`src/rtl/bp_pkg.sv`:
```
// bp_pkg: shared types, counter encodings and the 2-bit counter next-state function
package bp_pkg;
    typedef logic [1:0] ctr2_t;
    localparam ctr2_t CTR_SNT = 2'b00;
    localparam ctr2_t CTR_WNT = 2'b01;
    localparam ctr2_t CTR_WT  = 2'b10;
    localparam ctr2_t CTR_ST  = 2'b11;
    localparam int TAG_W_MAX = 32;
    // Tags are held zero-extended so the entry type does not depend on TAG_W
    typedef struct packed {
        logic                 valid;
        logic [TAG_W_MAX-1:0] tag;
        ctr2_t                ctr;
        logic [31:0]          target;
    } btb_entry_t;
    function automatic ctr2_t ctr_next(ctr2_t c, logic taken);
        return taken ? ((c == CTR_ST) ? c : c + 2'd1) : ((c == CTR_SNT) ? c : c - 2'd1);
    endfunction
endpackage

```
`src/rtl/module_sat_counter.sv`:
```
// module_sat_counter: per-entry 2-bit saturating counter, async reset to weakly not-taken
module module_sat_counter
    import bp_pkg::*;
(
    input  logic       clk_i,
    input  logic       rst_n_i,
    input  logic       en_i,
    input  logic       load_i,
    input  logic       taken_i,
    output logic [1:0] ctr_o
);
    always_ff @(posedge clk_i or negedge rst_n_i)
        if (!rst_n_i)
            ctr_o <= CTR_WNT;
        else if (en_i)
            ctr_o <= load_i ? CTR_WT : ctr_next(ctr_o, taken_i);
endmodule

```
`src/rtl/module_branch_predictor.sv`:
```
// module_branch_predictor: direct-mapped BTB with 2-bit counters, combinational lookup,
// Execute-stage training and saturating branch/mispredict statistics
module module_branch_predictor
    import bp_pkg::*;
#(
    parameter int ENTRIES = 64,
    parameter int TAG_W   = 8
) (
    input  logic        clk_i,
    input  logic        rst_n_i,
    input  logic [31:0] pcf_i,
    output logic        predictionf_o,
    output logic [31:0] targetf_o,
    input  logic        update_en_i,
    input  logic [31:0] pce_i,
    input  logic        pcsrce_i,
    input  logic [31:0] pctargete_i,
    input  logic        predictione_i,
    output logic        mispredict_o,
    output logic [31:0] branch_count_o,
    output logic [31:0] mispredict_count_o
);
    localparam int IDX_W = $clog2(ENTRIES);
    localparam logic [31:0] TAG_MASK = (32'd1 << TAG_W) - 32'd1;

    function automatic logic [IDX_W-1:0] idx_of(logic [31:0] pc);
        return IDX_W'(pc >> 2);
    endfunction

    function automatic logic [TAG_W_MAX-1:0] tag_of(logic [31:0] pc);
        return (pc >> (IDX_W + 2)) & TAG_MASK;
    endfunction

    logic                 valid_q  [ENTRIES];
    logic [TAG_W_MAX-1:0] tag_q    [ENTRIES];
    logic [31:0]          target_q [ENTRIES];
    logic [1:0]           ctr_q    [ENTRIES];
    logic [31:0]          branch_cnt_q, mis_cnt_q;

    logic [IDX_W-1:0] idx_f, idx_e;
    btb_entry_t       ent_f, ent_e;
    logic             hit_f, hit_e, train_taken;

    assign idx_f = idx_of(pcf_i);
    assign idx_e = idx_of(pce_i);
    assign ent_f = '{valid: valid_q[idx_f], tag: tag_q[idx_f], ctr: ctr_q[idx_f], target: target_q[idx_f]};
    assign ent_e = '{valid: valid_q[idx_e], tag: tag_q[idx_e], ctr: ctr_q[idx_e], target: target_q[idx_e]};
    assign hit_f = ent_f.valid && (ent_f.tag == tag_of(pcf_i));
    assign hit_e = ent_e.valid && (ent_e.tag == tag_of(pce_i));

    // Lookup reads the registered arrays only, so a same-cycle update is not bypassed
    assign predictionf_o = hit_f & ent_f.ctr[1];
    assign targetf_o     = hit_f ? ent_f.target : 32'h0;

    assign train_taken        = update_en_i & pcsrce_i;
    assign mispredict_o       = update_en_i & (pcsrce_i ^ predictione_i);
    assign branch_count_o     = branch_cnt_q;
    assign mispredict_count_o = mis_cnt_q;

    always_ff @(posedge clk_i or negedge rst_n_i)
        if (!rst_n_i) begin
            for (int i = 0; i < ENTRIES; i++) begin
                valid_q[i]  <= 1'b0;
                tag_q[i]    <= '0;
                target_q[i] <= '0;
            end
        end else if (train_taken) begin
            valid_q[idx_e]  <= 1'b1;
            tag_q[idx_e]    <= tag_of(pce_i);
            target_q[idx_e] <= pctargete_i;
        end

    // A not-taken miss leaves the entry alone; a taken miss reloads the counter to weakly taken
    for (genvar g = 0; g < ENTRIES; g++) begin : g_ctr
        module_sat_counter u_ctr (
            .clk_i  (clk_i),
            .rst_n_i(rst_n_i),
            .en_i   (update_en_i && (idx_e == IDX_W'(g)) && (hit_e || pcsrce_i)),
            .load_i (!hit_e),
            .taken_i(pcsrce_i),
            .ctr_o  (ctr_q[g])
        );
    end

    always_ff @(posedge clk_i or negedge rst_n_i)
        if (!rst_n_i) begin
            branch_cnt_q <= '0;
            mis_cnt_q    <= '0;
        end else begin
            if (update_en_i && branch_cnt_q != '1)
                branch_cnt_q <= branch_cnt_q + 32'd1;
            if (mispredict_o && mis_cnt_q != '1)
                mis_cnt_q <= mis_cnt_q + 32'd1;
        end
endmodule

```
`config.mk`:
```
export PLATFORM = ihp-sg13g2
export DESIGN_NAME = module_branch_predictor
export DESIGN_NICKNAME = d
export VERILOG_FILES = /design/src/rtl/bp_pkg.sv /design/src/rtl/module_sat_counter.sv /design/src/rtl/module_branch_predictor.sv
export SDC_FILE = /design/constraint.sdc
export NUM_CORES = 2
export LEC_CHECK = 0
export ABC_AREA = 1
export BUFFER_PORTS_ARGS = -buffer_cell sg13g2_buf_2
export CAP_MARGIN = 10
export CORE_MARGIN = 20
export CORE_UTILIZATION = 25
export DETAILED_ROUTE_END_ITERATION = 7
export PLACE_DENSITY = 0.37
export SLEW_MARGIN = 10
export SYNTH_ARGS = -nofsm -noshare
export SYNTH_HDL_FRONTEND = slang
export SYNTH_SLANG_ARGS = --single-unit
```
`constraint.sdc`:
```
create_clock -name clk_i -period 5.31 [get_ports clk_i]
set_clock_uncertainty 0.1 [all_clocks]
set_input_delay 1.062 -clock clk_i [delete_from_list [all_inputs] [get_ports clk_i]]
set_output_delay 1.062 -clock clk_i [all_outputs]
set_load 0.01 [all_outputs]
```
==> impl_results.md <==
- Hold depth: 2
- Cells after Synth: 17.2k
- Max-cap viol count: 0
- CTS Root Cell: buf_16
- Skew-Pair Late Insertion Delay: 550 ps
- Bufs on Longest Clock Path: 4
- Initial DRC count: 6624
- First-pass GRT wire length: 1230000 microns
- Placer Congestion: 0.498
- Residual DRC: 0
- I/O Pins: 199
- CTS clk-pin slew, worst paths: 30 ps
- Area Overhead vs Synth: 12.4%
- CP Class: in -> out
- Synth Flop Type: dfrbpq_1
- Worst IR Drop VDD: 0.0159 V
- Mean Syn Cell Area: 15.1 sq um
- Vias in the first global route: 132k
- Die W: 1060 microns
- Final setup violation count: 0
- Synth unique cells: 35
- CP max FO: 8
- Reg2Reg Setup Slack: 2160 ps
- Synth Net Count: 17.3k
- CTS tree: built
- Wl on Metal2: 422000 microns
- Num CTS Buffers: 421
- Port Buffers: 162
- Hold/Removal Path Class: reg -> reg
- Num tapcells: 0
- Initial antenna violation count: 51
- Synth Register Bits: 2816
- Inst Count DP: 18.8k
- Final hold vios: 0
- Worst Hold Path EP: target_q[173]$_DFFE_PN0P_
- Measured slew at the worst slew-check pin: 1530 ps
- Minimum clock period: 5100 ps
- Via density per instance: 6.74
- Pwr dens: 189 nW/um^2
- Tot GR Track Use: 9.88%
- Reg-to-reg endpoint: branch_count_o[12]$_DFFE_PN0P_
- Yosys warns: 1
- Routed WL per cell: 46.8 microns
- CP arrival: 3940 ps
- GRT overflow: 0
- Worst R2R Start: branch_count_o[0]$_DFFE_PN0P_
- Status: finished with violations
- Violated checks: fanout limit
- Num Clock Sinks: 2816
- Fin cells: 19.2k
- Nets: 19.3k
- Total Routed Length: 900000 microns
- Crit share post-route: 96.1%
- Lkg Pwr: 47400 nW
- DR pass1 iterations: 7
- Worst Setup SP: pcf_i[2]
- Row count: 268
- Fill count: 70.4k
- Max transition margin: 39.1%
- Post-synthesis sequential area ratio: 53.1%
- Largest net degree at the start of global routing: 17
- Fin worst setup slack: 205 ps
- Via count: 130k
- Post-DP HPWL: 697000 microns
- Max Freq: 196 MHz
- Share of layout cells above drive strength 1: 6.57%
- Post-layout util: 28.3%
- Fin. max-slew vios: 0
- CP required: 4150 ps
- DIE AREA: 1120000 sq um
- Hold Startpoint: target_q[173]$_DFFE_PN0P_
- Wire length on Metal3: 454000 microns
- Worst slack, placed: -375 ps
- Cell Area, Synth: 260000 sq um
- Starting Density: 25.2%
- WL Metal4: 22100 microns
- CORE AREA: 1030000 sq um
- Chip height: 1060 microns
- Max-fanout violation count: 11
- H-Tree Depth: 6
- Detail Route Antenna Nets: 0
- FF-to-FF path depth: 21
- Crit. End Element: output pin
- Worst setup SP type: input port
## synthesized netlist by cell type (14+ instances only)
library cell / count / area [sq um]
nor3_1: 186 / 1690
nand2_2: 70 / 762
nand2b_1: 225 / 2040
nand3_1: 753 / 6830
nor2_1: 395 / 2870
and3_1: 14 / 178
and2_1: 25 / 227
nand3b_1: 54 / 686
buf_2: 384 / 3480
a21oi_1: 1497 / 13600
dfrbpq_1: 2816 / 138000
a22oi_1: 78 / 846
a21o_1: 119 / 1510
nor2b_1: 144 / 1310
xor2_1: 14 / 203
a221oi_1: 219 / 3180
buf_8: 67 / 1580
nor2_2: 18 / 196
inv_1: 790 / 4300
o21ai_1: 3626 / 32900
mux2_1: 43 / 780
xnor2_1: 43 / 624
nand2_1: 4311 / 31300
buf_1: 1217 / 8830
buf_4: 97 / 1410
## cells in the final DEF (no fill, tap or decap), drive strengths merged
cell / instances
o21ai: 3626
nand2b: 225
xnor2: 43
antennanp: 31
nor3: 188
mux2: 43
inv: 797
and3: 14
dfrbpq: 2816
or2: 1
a21oi: 1499
xor2: 14
buf: 3753
a22oi: 78
a221oi: 219
nand3: 753
nand2: 4381
nor4: 3
a21o: 119
and2: 25
nand4: 6
nor2b: 147
nand3b: 54
nor2: 413
## worst max-delay path by stage
stage | to | slack (ps) | cells past startpoint
4_1_cts | targetf_o[20] | 4 | 18
2_1_floorplan | targetf_o[29] | 1500 | 16
3_3_place_gp | targetf_o[24] | -430 | 19
3_5_place_dp | targetf_o[24] | -380 | 19
6_report | targetf_o[11] | 210 | 16
5_1_grt | targetf_o[2] | -0.3 | 20
## what timing repair did
item / in CTS / in global routing
setup buffers: 2 / 0
pin swaps: 3 / 5
hold buffers: 0 / 0
endpoints found under the setup margin: 33 / 33
gates resized for setup: 4 / 19
gates cloned: 0 / 0
## area by class of cell
cell class	instances	area, sq um	area share (%)
antenna	31	169	0.0578
multi-input combinational	11851	102000	34.9
inverter	797	4380	1.50
timing repair buffer	3300	27000	9.25
sequential	2816	138000	47.2
clock buffer	453	20500	7.04
## power breakdown
group / switching [mW] / internal, mW
combinational: 2.61 / 1.30
clock: 7.16 / 12.4
sequential: 0.707 / 30.9
total: 10.5 / 44.6
## state kept, by name, summed over array words and instances, names as in the netlist
name / count
branch_count_o: 32
valid_q: 64
g_ctr.u_ctr.ctr_o: 128
mispredict_count_o: 32
target_q: 2048
tag_q: 512
## logic make-up (layout without fill, tap and decap cells)
family	Yosys count	after routing	share of synthesized area, %
xor gates and xnor gates	57	57	0.319
other	0	31	0
buffers and inverters	2567	4550	7.66
AOI/OAI and AO/OA	5541	5541	20.0
DFF	2816	2816	53.1
muxes	43	43	0.300
and+or+nand+nor	6210	6210	18.6
## critical path, cell delays in order
cell and delay (ps):
buf_2 110, buf_8 130, buf_1 140, buf_2 200, a21o_1 140, o21ai_1 80
nand3_1 450, a221oi_1 520, nor2_2 170, xnor2_1 100, nand3_1 100, buf_4 110
buf_4 120, nor3_1 220, buf_8 160, buf_2 100
## per-layer routing
layer   share of wire [%]  vias up  GRT usage [%]
Metal4                2.5       74          0.210
Metal3                 50     2281           18.2
Metal2                 47    63559           21.2
Metal1                  -    63781              -
Metal5               0.24        -         0.0701
## metrics by stage
stage | area [sq um] | power [mW] | setup TNS, ps | hold WS [ps]
after global placement | 271000 | 35.8 | -7730 | 176
after detailed placement | 271000 | 35.8 | -6090 | 178
final | 292000 | 55.2 | 0 | 185
after floorplan | 260000 | 34.0 | 0 | 166
after CTS | 292000 | 55.1 | 0 | 187
after global routing | 292000 | 56.6 | -0.280 | 196
No activity file was read; power rests on OpenSTA's default activity.
